--- src/rtl/clock_monitor_pkg.sv ---
// Shared types and default constants for the clock monitor.
package clock_monitor_pkg;

  localparam int unsigned DEF_CNT_W     = 16;
  localparam int unsigned DEF_EXP_TICKS = 10;
  localparam int unsigned DEF_TOL       = 1;
  localparam int unsigned DEF_TIMEOUT   = 64;

  typedef enum logic [1:0] {
    IDLE      = 2'd0,
    WAIT_RISE = 2'd1,
    MEAS_HIGH = 2'd2,
    MEAS_LOW  = 2'd3
  } mon_state_t;

  // Debug view: FSM state plus the synchronized level of the monitored clock.
  typedef struct packed {
    mon_state_t state;
    logic       mon_level;
  } dbg_t;

endpackage

--- src/rtl/clock_monitor_edge_sync.sv ---
// Two-flop synchronizer for an asynchronous level, followed by an edge
// register. rise/fall are single-cycle pulses in the CLOCK domain.
module edge_sync (
  input  logic CLOCK,
  input  logic RESET_N,
  input  logic d_async,
  output logic level,
  output logic rise,
  output logic fall
);

  logic meta_q;
  logic sync_q;
  logic prev_q;

  // Synchronizer chain and previous-level register for edge detection.
  always_ff @(posedge CLOCK) begin
    if (!RESET_N) begin
      meta_q <= 1'b0;
      sync_q <= 1'b0;
      prev_q <= 1'b0;
    end else begin
      meta_q <= d_async;
      sync_q <= meta_q;
      prev_q <= sync_q;
    end
  end

  assign level = sync_q;
  assign rise  = sync_q & ~prev_q;
  assign fall  = ~sync_q & prev_q;

endmodule

--- src/rtl/clock_monitor.sv ---
// Clock monitor: measures high/low phases of MON_CLK in CLOCK cycles,
// publishes one result per MON_CLK period, flags period errors and a stopped
// clock. Optional duty-cycle check is built when CLOCK_MONITOR_DUTY_CHECK_EN
// is defined; otherwise DUTY_ERR is tied low.
//
// Handshake: PERIOD_VALID is a one-cycle qualifier with no back-pressure.
// HIGH_TICKS, LOW_TICKS, PERIOD_ERR and DUTY_ERR are valid in the cycle it is
// high and hold their values until the next pulse.
module clock_monitor
  import clock_monitor_pkg::*;
#(
  parameter int unsigned CNT_W     = DEF_CNT_W,
  parameter int unsigned EXP_TICKS = DEF_EXP_TICKS,
  parameter int unsigned TOL       = DEF_TOL,
  parameter int unsigned TIMEOUT   = DEF_TIMEOUT
) (
  input  logic             CLOCK,
  input  logic             RESET_N,
  input  logic             ENABLE,
  input  logic             MON_CLK,
  output logic [CNT_W-1:0] HIGH_TICKS,
  output logic [CNT_W-1:0] LOW_TICKS,
  output logic             PERIOD_VALID,
  output logic             PERIOD_ERR,
  output logic             DUTY_ERR,
  output logic             RUNNING,
  output logic             STOPPED,
  output dbg_t             DBG
);

  localparam logic [CNT_W-1:0] TIMEOUT_C = CNT_W'(TIMEOUT);
  localparam logic [CNT_W+1:0] EXP_W     = (CNT_W+2)'(EXP_TICKS);
  localparam logic [CNT_W+1:0] TOL_W     = (CNT_W+2)'(TOL);

  logic             mon_level;
  logic             rise;
  logic             fall;
  mon_state_t       state_q, state_d;
  logic [CNT_W-1:0] cnt_q, cnt_d, cnt_inc;
  logic [CNT_W-1:0] hi_q;
  logic             do_timeout;
  logic             do_publish;
  logic             do_latch_hi;
  logic [CNT_W:0]   period_sum;
  logic [CNT_W+1:0] sum_w;
  logic             period_err_d;
  logic             duty_err_d;

  edge_sync u_edge_sync (
    .CLOCK   (CLOCK),
    .RESET_N (RESET_N),
    .d_async (MON_CLK),
    .level   (mon_level),
    .rise    (rise),
    .fall    (fall)
  );

  assign cnt_inc = (cnt_q == '1) ? cnt_q : cnt_q + 1'b1;

  // Period of the phase pair being published (hi_q + low count), no wrap.
  assign period_sum   = {1'b0, hi_q} + {1'b0, cnt_q};
  assign sum_w        = {1'b0, period_sum};
  assign period_err_d = (sum_w > EXP_W + TOL_W) || (sum_w + TOL_W < EXP_W);

`ifdef CLOCK_MONITOR_DUTY_CHECK_EN
  localparam logic [CNT_W-1:0] TOL_C = CNT_W'(TOL);
  logic [CNT_W-1:0] duty_diff;
  assign duty_diff  = (hi_q >= cnt_q) ? (hi_q - cnt_q) : (cnt_q - hi_q);
  assign duty_err_d = (duty_diff > TOL_C);
`else
  assign duty_err_d = 1'b0;
`endif

  // Next-state, counter and action decode; an edge takes priority over timeout.
  always_comb begin
    state_d     = state_q;
    cnt_d       = cnt_q;
    do_timeout  = 1'b0;
    do_publish  = 1'b0;
    do_latch_hi = 1'b0;
    if (!ENABLE) begin
      state_d = IDLE;
      cnt_d   = '0;
    end else begin
      case (state_q)
        IDLE: begin
          state_d = WAIT_RISE;
          cnt_d   = '0;
        end
        WAIT_RISE: begin
          if (rise) begin
            state_d = MEAS_HIGH;
            cnt_d   = CNT_W'(1);
          end else if (cnt_q == TIMEOUT_C) begin
            do_timeout = 1'b1;
            cnt_d      = '0;
          end else begin
            cnt_d = cnt_inc;
          end
        end
        MEAS_HIGH: begin
          if (fall) begin
            state_d     = MEAS_LOW;
            do_latch_hi = 1'b1;
            cnt_d       = CNT_W'(1);
          end else if (cnt_q == TIMEOUT_C) begin
            state_d    = WAIT_RISE;
            do_timeout = 1'b1;
            cnt_d      = '0;
          end else begin
            cnt_d = cnt_inc;
          end
        end
        MEAS_LOW: begin
          if (rise) begin
            state_d    = MEAS_HIGH;
            do_publish = 1'b1;
            cnt_d      = CNT_W'(1);
          end else if (cnt_q == TIMEOUT_C) begin
            state_d    = WAIT_RISE;
            do_timeout = 1'b1;
            cnt_d      = '0;
          end else begin
            cnt_d = cnt_inc;
          end
        end
        default: begin
          state_d = IDLE;
          cnt_d   = '0;
        end
      endcase
    end
  end

  // State, counter and result/status registers.
  always_ff @(posedge CLOCK) begin
    if (!RESET_N) begin
      state_q      <= IDLE;
      cnt_q        <= '0;
      hi_q         <= '0;
      HIGH_TICKS   <= '0;
      LOW_TICKS    <= '0;
      PERIOD_VALID <= 1'b0;
      PERIOD_ERR   <= 1'b0;
      DUTY_ERR     <= 1'b0;
      RUNNING      <= 1'b0;
      STOPPED      <= 1'b0;
    end else begin
      state_q      <= state_d;
      cnt_q        <= cnt_d;
      PERIOD_VALID <= do_publish;
      if (do_latch_hi) begin
        hi_q <= cnt_q;
      end
      if (do_publish) begin
        HIGH_TICKS <= hi_q;
        LOW_TICKS  <= cnt_q;
        PERIOD_ERR <= period_err_d;
        DUTY_ERR   <= duty_err_d;
        RUNNING    <= 1'b1;
      end
      if (do_timeout) begin
        STOPPED <= 1'b1;
        RUNNING <= 1'b0;
      end else if (rise) begin
        STOPPED <= 1'b0;
      end
      if (!ENABLE) begin
        RUNNING <= 1'b0;
        STOPPED <= 1'b0;
      end
    end
  end

  assign DBG = '{state: state_q, mon_level: mon_level};

endmodule

--- config.mk ---
export PLATFORM = ihp-sg13g2
export DESIGN_NAME = clock_monitor
export DESIGN_NICKNAME = d
export VERILOG_FILES = /design/src/rtl/clock_monitor_pkg.sv /design/src/rtl/clock_monitor_edge_sync.sv /design/src/rtl/clock_monitor.sv
export SDC_FILE = /design/constraint.sdc
export NUM_CORES = 1
export LEC_CHECK = 0
export BUFFER_PORTS_ARGS = -buffer_cell sg13g2_buf_2
export CELL_PAD_IN_SITES_DETAIL_PLACEMENT = 1
export CELL_PAD_IN_SITES_GLOBAL_PLACEMENT = 1
export CORE_MARGIN = 24
export CORE_UTILIZATION = 30
export DETAILED_ROUTE_END_ITERATION = 16
export PLACE_DENSITY_LB_ADDON = 0.1
export SLEW_MARGIN = 20
export SYNTH_ARGS = -nofsm -noshare
export SYNTH_HDL_FRONTEND = slang
export SYNTH_SLANG_ARGS = --single-unit
--- constraint.sdc ---
create_clock -name CLOCK -period 1.98 [get_ports CLOCK]
set_input_delay 0.297 -clock CLOCK [delete_from_list [all_inputs] [get_ports CLOCK]]
set_output_delay 0.297 -clock CLOCK [all_outputs]
set_load 0.1 [all_outputs]
==> results of run 1 <==
[cell usage after synthesis, drive strengths merged (2+ instances only)]
library cell	count	area share (%)
dfrbpq	73	54
a21oi	58	8.0
nand2	49	5.4
nand2b	40	5.5
buf	25	2.9
nor2	24	2.7
and2	20	2.7
mux2	12	3.3
inv	10	0.82
o21ai	9	1.2
nand3	8	1.1
xnor2	8	1.8
a221oi	7	1.5
nand4	7	1.2
a21o	6	1.2
nor2b	5	0.69
nor3	5	0.80
or2	5	0.69
and3	4	0.77
and4	4	0.91
nor4	4	0.66
xor2	4	0.88
nand3b	3	0.58
a22oi	2	0.33
[path summary, 6_finish.rpt]
path / slack (ps) / startpoint / endpoint / depth (start not counted)
setup reg to reg: 370 / cnt_q[3] / cnt_q[3] / 7
hold reg to reg: 270 / u_edge_sync.meta_q / u_edge_sync.level / 1
hold / removal: 150 / MON_CLK / u_edge_sync.meta_q / 2
setup / recovery: 370 / cnt_q[3] / cnt_q[3] / 7
[power by group]
group          internal, uW  switching (uW)
Sequential             2000            2.72
Combinational          11.3            46.6
Clock                  1220             519
Total                  3230             569
[cells by family (layout without fill, tap and decap cells)]
group / after synthesis / count (layout) / synth area share [%]
and+or+nand+nor: 179 / 179 / 23.9
DFF: 73 / 73 / 54.1
other: 2 / 74 / 0.220
AOI/OAI and AO/OA: 82 / 82 / 12.2
muxes: 12 / 12 / 3.29
xor gates and xnor gates: 12 / 12 / 2.64
buffers and inverters: 35 / 108 / 3.68
[metal layers]
metal	global-route usage, %	vias to the layer above
Metal3	8.61	14
Metal5	0	-
Metal2	11.3	1336
Metal1	-	1613
Metal4	0	0
[state kept, by name, summed over array words and instances (netlist names)]
register	flops
HIGH_TICKS	16
LOW_TICKS	16
cnt_q	16
hi_q	16
state_q	2
PERIOD_ERR	1
PERIOD_VALID	1
RUNNING	1
STOPPED	1
u_edge_sync.level	1
u_edge_sync.meta_q	1
u_edge_sync.prev_q	1
[cell type report]
cell class | instances | area share, %
Tie cell | 74 | 6.43
Clock inverter | 7 | 0.456
Clock buffer | 17 | 8.97
Timing Repair Buffer | 74 | 7.43
Multi-Input combinational cell | 285 | 33.2
Sequential cell | 73 | 42.8
Inverter | 10 | 0.652
[stage by stage]
stage	std cells	power (uW)	util, %	worst slack, ps
floorplan	467	2060	-	444
finish	540	3800	39.2	372
CTS	540	3840	39.2	356
global placement	516	2080	35.5	442
detailed placement	516	2080	35.5	373
global route	540	3910	39.2	236
==> summary.txt, run 1 <==
CP max stage cell: dfrbpq_1
GR Util All Layers: 4.91%
Clock Tree Buf Depth: 2
Fmax: 622 MHz
CTS Hold Buffers Added: 0
Post-DP HPWL: 10100 um
Fin nets: 539
IO Pins: 44
Setup Fix Bufs, Post-CTS: 0
Largest net degree at the start of global routing: 17
Seq/Total Area, Yosys: 54.1%
Layout fillers: 1486
Final instance area: 8350 um^2
Netlist cell types: 32
CP Buf/Inv Count: 2
WL/cell: 24.4 um
Crit path launch type: flip-flop
Root Buffer: buf_8
Crit Path Max Fanout: 7
Insertion delay to the later sink of the worst-skew pair: 300 ps
Most used flip-flop cell after synthesis: dfrbpq_1
Clock-pin slew on the worst setup and hold paths: 30 ps
Post-CTS sizing: 0
Multi-input logic area: 2780 um^2
DR pass1 iterations: 4
Max transition margin: 87.4%
Sequential cell area: 3580 um^2
Area post-placement: 7560 um^2
Worst-path cell chain: and4_2, and4_1, and2_1, nand4_1, buf_1, buf_1, a21oi_1
Cell area after synthesis: 6610 um^2
Die width: 196 um
Setup Skew: 3.52 ps
Final Hold Fails: 0
Vias in the first global route: 3278
Die Y: 196 um
Antenna cells: 0
P per Cell Area: 455 nW/um^2
Cts bufs inserted: 17
Number of remaining DRC errors: 0
Antenna violations before repair: 0
Metal4 WL post-DR: 58 um
Max Slew Vio Count: 0
Worst Hold Class: in -> reg
Crit Path Class: reg -> reg
Max-fanout violation count: 1
Finish-stage setup viols: 0
Result of the run: complete, but fails checks
Htree depth: 4
Tmin final: 1610 ps
Failing checks: max-fanout violations
Commonest cells after routing, fill and taps aside: dfrbpq_1 (73), tiehi (73), a21oi_1 (58)
Grt total ovfl: 0
Metal2 wire length: 6610 um
Yosys reg bits: 73
Synth Warn #: 1
Core box area: 21300 um^2
GP Congestion: 0.501
Post-synthesis cell count: 395
Final wirelength: 13200 um
P_leak: 0.809 uW
Vias per inst: 5.49
RSZ-0062 raised after global routing: false
IO buf count: 42
Row count: 38
Worst Path Required: 2140 ps
Post-route ant nets: 0
Worst slew pin tran: 316 ps
Tapcells: 0
Critical Path AT: 1770 ps
Die Footprint: 38600 um^2
Worst hold margin: 152 ps
VDD IR-drop max: 5.86 mV
CP dominant cell by count: buf_1
Highest metal layer with signal wires: Metal4
First-pass GRT wire length: 21300 um
Worst Setup End Kind: flip-flop
Sum Neg Setup Slack: 0 ps
CP top delay family: simple AND/OR/NAND/NOR gates
Period utilization: 81.2%
Share of layout cells above drive strength 1: 12.4%
Max incr delay on CP: 250 ps
Metal3 Wirelength: 6510 um
Starting density of the core: 31.0%
CTS tree: done
Max-Cap Viols: 0
Starting DRT DRC Count: 113
Clock Sink Count: 73
Mean Syn Cell Area: 16.7 um^2
Routed via count: 2963
Layout area overhead: 26.4%
No activity file was read; power rests on OpenSTA's default activity.
==> run 2: changes to the inputs <==
==> constraint.sdc (replaced) <==
create_clock -name CLOCK -period 1.5 [get_ports CLOCK]
set_input_delay 0.225 -clock CLOCK [delete_from_list [all_inputs] [get_ports CLOCK]]
set_output_delay 0.225 -clock CLOCK [all_outputs]
set_load 0.1 [all_outputs]
==> run 2 against run 1 <==
Net effect:
- the run still ends with max-fanout violations unresolved
- die area is the same
- first-iteration DRC count increased by 25%
- worst hold slack worse by 65 ps
- final area increased by 3.8%
- clock skew up 4.9 ps
- final cell count grew 7.4%
- flip-flop and latch count unchanged
- combinational power rose by 36%
- maximum frequency grew 14%
- critical endpoint is now cnt_q[13]
- largest cell class unchanged
==> summary.txt, run 2 (same netlist as run 1, synthesis figures left out) <==
Clock Sink Count: 73 (unchanged)
Crit Path Max Fanout: 6 (was 7)
Worst Path Required: 1670 ps (was 2140 ps)
Vias in the first global route: 3464 (was 3278)
Worst Setup End Kind: flip-flop (unchanged)
Number of remaining DRC errors: 0 (unchanged)
VDD IR-drop max: 9.12 mV (was 5.86 mV)
Clock Tree Buf Depth: 2 (unchanged)
Largest net degree at the start of global routing: 17 (unchanged)
Crit Path Class: reg -> reg (unchanged)
Row count: 38 (unchanged)
Htree depth: 4 (unchanged)
Final wirelength: 14100 um (was 13200 um)
Sequential cell area: 3580 um^2 (about the same)
Fin cells: 580 (was 540)
Post-DP HPWL: 10800 um (was 10100 um)
RSZ-0062 raised after global routing: false (unchanged)
P per Cell Area: 588 nW/um^2 (was 455 nW/um^2)
Crit path launch type: flip-flop (unchanged)
Layout fillers: 1526 (was 1486)
Clock-pin slew on the worst setup and hold paths: 30 ps (about the same)
Max-fanout violation count: 1 (unchanged)
Fmax: 712 MHz (was 622 MHz)
Setup Skew: 8.39 ps (was 3.52 ps)
WL/cell: 24.2 um (was 24.4 um)
Finish-stage setup viols: 0 (unchanged)
Fin nets: 571 (was 539)
Die Y: 196 um (unchanged)
P_leak: 0.780 uW (was 0.809 uW)
Worst Hold Class: in -> reg (unchanged)
Root Buffer: buf_8 (unchanged)
GP Congestion: 0.504 (was 0.501)
Die width: 196 um (unchanged)
Vias per inst: 5.24 (was 5.49)
Sum Neg Setup Slack: 0 ps (unchanged)
GR Util All Layers: 5.13% (was 4.91%)
IO buf count: 42 (unchanged)
IO Pins: 44 (unchanged)
Layout area overhead: 31.1% (was 26.4%)
Failing checks: max-fanout violations (unchanged)
Worst-path cell chain: and4_2, and4_1, nand4_1, nor2_2, buf_1, a21oi_1, or2_1, a21oi_1 (was and4_2, and4_1, and2_1, nand4_1, buf_1, buf_1, a21oi_1)
Core box area: 21300 um^2 (unchanged)
Area post-placement: 7790 um^2 (was 7560 um^2)
Placed cells: 545 (was 516)
Die Footprint: 38600 um^2 (unchanged)
Routed via count: 3037 (was 2963)
Period utilization: 93.6% (was 81.2%)
CP dominant cell by count: a21oi_1 (was buf_1)
CP max stage cell: dfrbpq_2 (was dfrbpq_1)
Max-Cap Viols: 0 (unchanged)
CTS tree: done (unchanged)
Max transition margin: 91.1% (was 87.4%)
Final instance area: 8670 um^2 (was 8350 um^2)
Grt total ovfl: 0 (unchanged)
Share of layout cells above drive strength 1: 13.8% (was 12.4%)
Critical Path AT: 1570 ps (was 1770 ps)
Multi-input logic area: 2780 um^2 (about the same)
Max incr delay on CP: 210 ps (was 250 ps)
Post-route ant nets: 0 (unchanged)
Max Slew Vio Count: 0 (unchanged)
Antenna cells: 0 (unchanged)
Insertion delay to the later sink of the worst-skew pair: 300 ps (about the same)
First-pass GRT wire length: 22700 um (was 21300 um)
Result of the run: complete, but fails checks (unchanged)
Commonest cells after routing, fill and taps aside: tiehi (73), dfrbpq_1 (70), buf_1 (60) (was dfrbpq_1 (73), tiehi (73), a21oi_1 (58))
Tapcells: 0 (unchanged)
Antenna violations before repair: 0 (unchanged)
Commonest non-fill, non-tap cell in the layout: tiehi
Starting density of the core: 31.0% (unchanged)
DR pass1 iterations: 4 (unchanged)
Cts bufs inserted: 17 (unchanged)
Tmin final: 1400 ps (was 1610 ps)
Worst slew pin tran: 223 ps (was 316 ps)
Starting DRT DRC Count: 141 (was 113)
Final Hold Fails: 0 (unchanged)
-- run 2: power by group --
| group | switching (uW) | internal [uW] |
|---|---|---|
| clock | 700 | 1670 |
| sequential | 3.35 | 2640 |
| combinational | 63.0 | 15.5 |
-- run 2: repair_timing --
item / 4_1_cts / 5_1_grt
endpoints found under the setup margin: 0 / 33
gates resized for setup: 0 / 6
setup buffers: 0 / 3
hold buffers: 0 / 0
endpoints found under the hold margin: 0 / 0
-- run 2: path summary, 6_finish.rpt --
| kind | start | endpoint | slack (ps) | cells after the start |
|---|---|---|---|---|
| setup / recovery | cnt_q[0] | cnt_q[13] | 100 | 8 |
| hold / removal | MON_CLK | u_edge_sync.meta_q | 90 | 2 |
| setup reg to reg | cnt_q[0] | cnt_q[13] | 100 | 8 |
| hold reg to reg | u_edge_sync.meta_q | u_edge_sync.level | 260 | 1 |
-- run 2: critical path, delay by kind of cell (launching register included) --
family	cells	cell delay, ps
buf+inv	1	110
compound gates	2	150
flops	1	210
simple gates	5	810
-- run 2: layer usage --
metal	up-vias	track usage [%]	routed length (um)
Metal2	1326	11.7	7140
Metal1	1695	-	-
Metal4	0	0	62
Metal5	-	0	0
Metal3	16	9.08	6860
-- run 2: layout make-up --
cell class                 instances  share of cell area, %
sequential                        73                   41.3
multi-input combinational        285                   32.1
timing repair buffer             106                   10.0
clock buffer                      25                   9.32
tie                               74                   6.20
inverter                          10                  0.628
clock inverter                     7                  0.440
-- run 2: stage by stage --
stage / utilization, % / hold slack (ps) / power [uW] / setup slack, ps
after global routing: 40.7 / 70.5 / 5260 / 10.6
after detailed placement: 36.5 / 258 / 2750 / -3.72
final: 40.7 / 86.8 / 5090 / 95.7
after CTS: 40.5 / 72.7 / 5150 / 1.63
after global placement: 36.5 / 253 / 2750 / 1.19
after floorplan: - / 249 / 2720 / 3.53
==> run 3: changes to the inputs <==
--- a/config.mk
+++ b/config.mk
@@ -6,12 +6,9 @@
 export NUM_CORES = 1
 export LEC_CHECK = 0
 export BUFFER_PORTS_ARGS = -buffer_cell sg13g2_buf_2
-export CELL_PAD_IN_SITES_DETAIL_PLACEMENT = 1
-export CELL_PAD_IN_SITES_GLOBAL_PLACEMENT = 1
 export CORE_MARGIN = 24
 export CORE_UTILIZATION = 30
 export DETAILED_ROUTE_END_ITERATION = 16
-export PLACE_DENSITY_LB_ADDON = 0.1
 export SLEW_MARGIN = 20
 export SYNTH_ARGS = -nofsm -noshare
 export SYNTH_HDL_FRONTEND = slang
==> run 3 against run 2 <==
Net effect:
- the run still ends with max-fanout violations unresolved
- die area unchanged
- count of clock-buffer cells in the layout unchanged
- power down 0.36%
- flip-flop and latch count did not move
- first-iteration DRC count decreased by 27%
- critical endpoint is now PERIOD_ERR
- maximum frequency rose by 0.18%
==> summary.txt, run 3 (same netlist as run 1, synthesis figures left out) <==
Grt total ovfl: 0 (unchanged)
Crit path launch type: flip-flop (unchanged)
Failing checks: max-fanout violations (unchanged)
DR pass1 iterations: 4 (unchanged)
Result of the run: complete, but fails checks (unchanged)
Critical Path AT: 1570 ps (about the same)
Vias per inst: 5.34 (was 5.24)
Clock Sink Count: 73 (unchanged)
Sw Share: 14.8% (was 15.0%)
Vias in the first global route: 3063 (was 3464)
First-pass GRT wire length: 19500 um (was 22700 um)
Antenna violations before repair: 0 (unchanged)
Cts bufs inserted: 17 (unchanged)
Crit Path Class: reg -> reg (unchanged)
Tmin final: 1400 ps (about the same)
Max-Cap Viols: 0 (unchanged)
RSZ-0062 raised after global routing: false (unchanged)
Final wirelength: 12400 um (was 14100 um)
Clock Power Share: 46.4% (was 46.5%)
Largest net degree at the start of global routing: 17 (unchanged)
Finish-stage setup viols: 0 (unchanged)
Final instance area: 8560 um^2 (was 8670 um^2)
Layout area overhead: 29.5% (was 31.1%)
Commonest non-fill, non-tap cell in the layout: tiehi (unchanged)
VDD IR-drop max: 6.18 mV (was 9.12 mV)
Clock-pin slew on the worst setup and hold paths: 30 ps (about the same)
Area post-placement: 7660 um^2 (was 7790 um^2)
Routed via count: 3014 (was 3037)
Antenna cells: 0 (unchanged)
WL/cell: 21.9 um (was 24.2 um)
Htree depth: 4 (unchanged)
Post-route ant nets: 0 (unchanged)
Post-DP HPWL: 9700 um (was 10800 um)
P per Cell Area: 593 nW/um^2 (was 588 nW/um^2)
Tapcells: 0 (unchanged)
Fmax: 713 MHz (was 712 MHz)
Clock Tree Buf Depth: 2 (unchanged)
Die width: 196 um (unchanged)
Period utilization: 93.4% (was 93.6%)
Final Hold Fails: 0 (unchanged)
GP Congestion: 0.495 (was 0.504)
Die Footprint: 38600 um^2 (unchanged)
CTS Hold Buffers Added: 0 (unchanged)
Power share of the combinational group: 1.5% (about the same)
Max-fanout violation count: 1 (unchanged)
CTS tree: done (unchanged)
Worst Hold Class: in -> reg (unchanged)
Worst slew pin tran: 242 ps (was 223 ps)
Worst Setup End Kind: flip-flop (unchanged)
Core box area: 21300 um^2 (unchanged)
Max Slew Vio Count: 0 (unchanged)
Crit Path Max Fanout: 7 (was 6)
Sequential share of power: 52.1% (was 52.0%)
Sum Neg Setup Slack: 0 ps (unchanged)
Commonest cells after routing, fill and taps aside: tiehi (73), dfrbpq_1 (70), a21oi_1 (58) (was tiehi (73), dfrbpq_1 (70), buf_1 (60))
Setup Skew: 5.99 ps (was 8.39 ps)
Row count: 38 (unchanged)
Starting DRT DRC Count: 103 (was 141)
Worst Path Required: 1670 ps (about the same)
Die Y: 196 um (unchanged)
GR Util All Layers: 4.43% (was 5.13%)
Starting density of the core: 31.0% (unchanged)
Sw Pwr: 749 uW (was 766 uW)
P_leak: 0.839 uW (was 0.780 uW)
Number of remaining DRC errors: 0 (unchanged)
Insertion delay to the later sink of the worst-skew pair: 300 ps (about the same)
Int Power: 4320 uW (was 4330 uW)
Max transition margin: 90.3% (was 91.1%)
IO Pins: 44 (unchanged)
IO buf count: 42 (unchanged)
Fin nets: 555 (was 571)
Share of layout cells above drive strength 1: 12.9% (was 13.8%)
Root Buffer: buf_8 (unchanged)
run 3: cell count changes in the layout (fill, tap and decap cells not counted):
cell     change
and3_1       +1
nand2_2      +1
buf_8        +1
buf_2        -9
and3_2       -1
buf_4        +1
nand2_1      -1
buf_1        -9
run 3: critical path, stage by stage (launching register included):
cell and delay, ps:
dfrbpq_2 200, buf_8 80, a22oi_1 90, o21ai_1 180
a21oi_1 100, a221oi_1 260, buf_1 120, a21o_1 70
a221oi_1 90, a21oi_1 80
run 3: routing by layer:
| metal | global-route usage [%] | share of wire (%) | vias to the layer above | wire (um) |
|---|---|---|---|---|
| Metal1 | - | - | 1657 | - |
| Metal2 | 11.1 | 53 | 1308 | 6540 |
| Metal3 | 7.07 | 45 | 49 | 5610 |
| Metal4 | 0 | 1.8 | 0 | 224 |
| Metal5 | 0 | 0 | - | 0 |
run 3: final timing paths:
| check | startpoint | slack (ps) | endpoint | cells after the start |
|---|---|---|---|---|
| setup / recovery | cnt_q[1] | 100 | PERIOD_ERR | 9 |
| hold / removal | MON_CLK | 80 | u_edge_sync.meta_q | 2 |
| setup reg to reg | cnt_q[1] | 100 | PERIOD_ERR | 9 |
| hold reg to reg | u_edge_sync.meta_q | 260 | u_edge_sync.level | 1 |
run 3: power groups by stage:
stage | Clock (uW) | Combinational (uW) | Sequential [uW]
final | 2350 | 76.0 | 2650
after floorplan | 0 | 51.4 | 2670
after detailed placement | 0 | 72.9 | 2670
after global placement | 0 | 72.4 | 2670
after CTS | 2390 | 73.0 | 2640
after global routing | 2470 | 85.9 | 2640
run 3: final cells by class:
type                       count  area (um^2)
tie                           74          537
clock inverter                 7         38.1
sequential                    73         3580
fill                        1334        12700
timing repair buffer          90          758
clock buffer                  25          807
inverter                      10         54.4
multi-input combinational    285         2780
run 3: what timing repair did:
item	4_1_cts	5_1_grt
endpoints found under the setup margin	0	6
hold endpoints to repair	0	0
setup buffers	0	4
gates resized for setup	0	8
run 3: per-stage QoR:
step,utilization (%),hold slack [ps],power [uW],setup slack (ps),cells
after floorplan,-,249,2720,3.53,467
after global placement,35.9,255,2740,129,528
after CTS,39.9,71.6,5110,37.6,560
after global routing,40.2,69.2,5200,0.777,564
final,40.2,84.4,5070,98.3,564
after detailed placement,35.9,253,2740,48.9,528
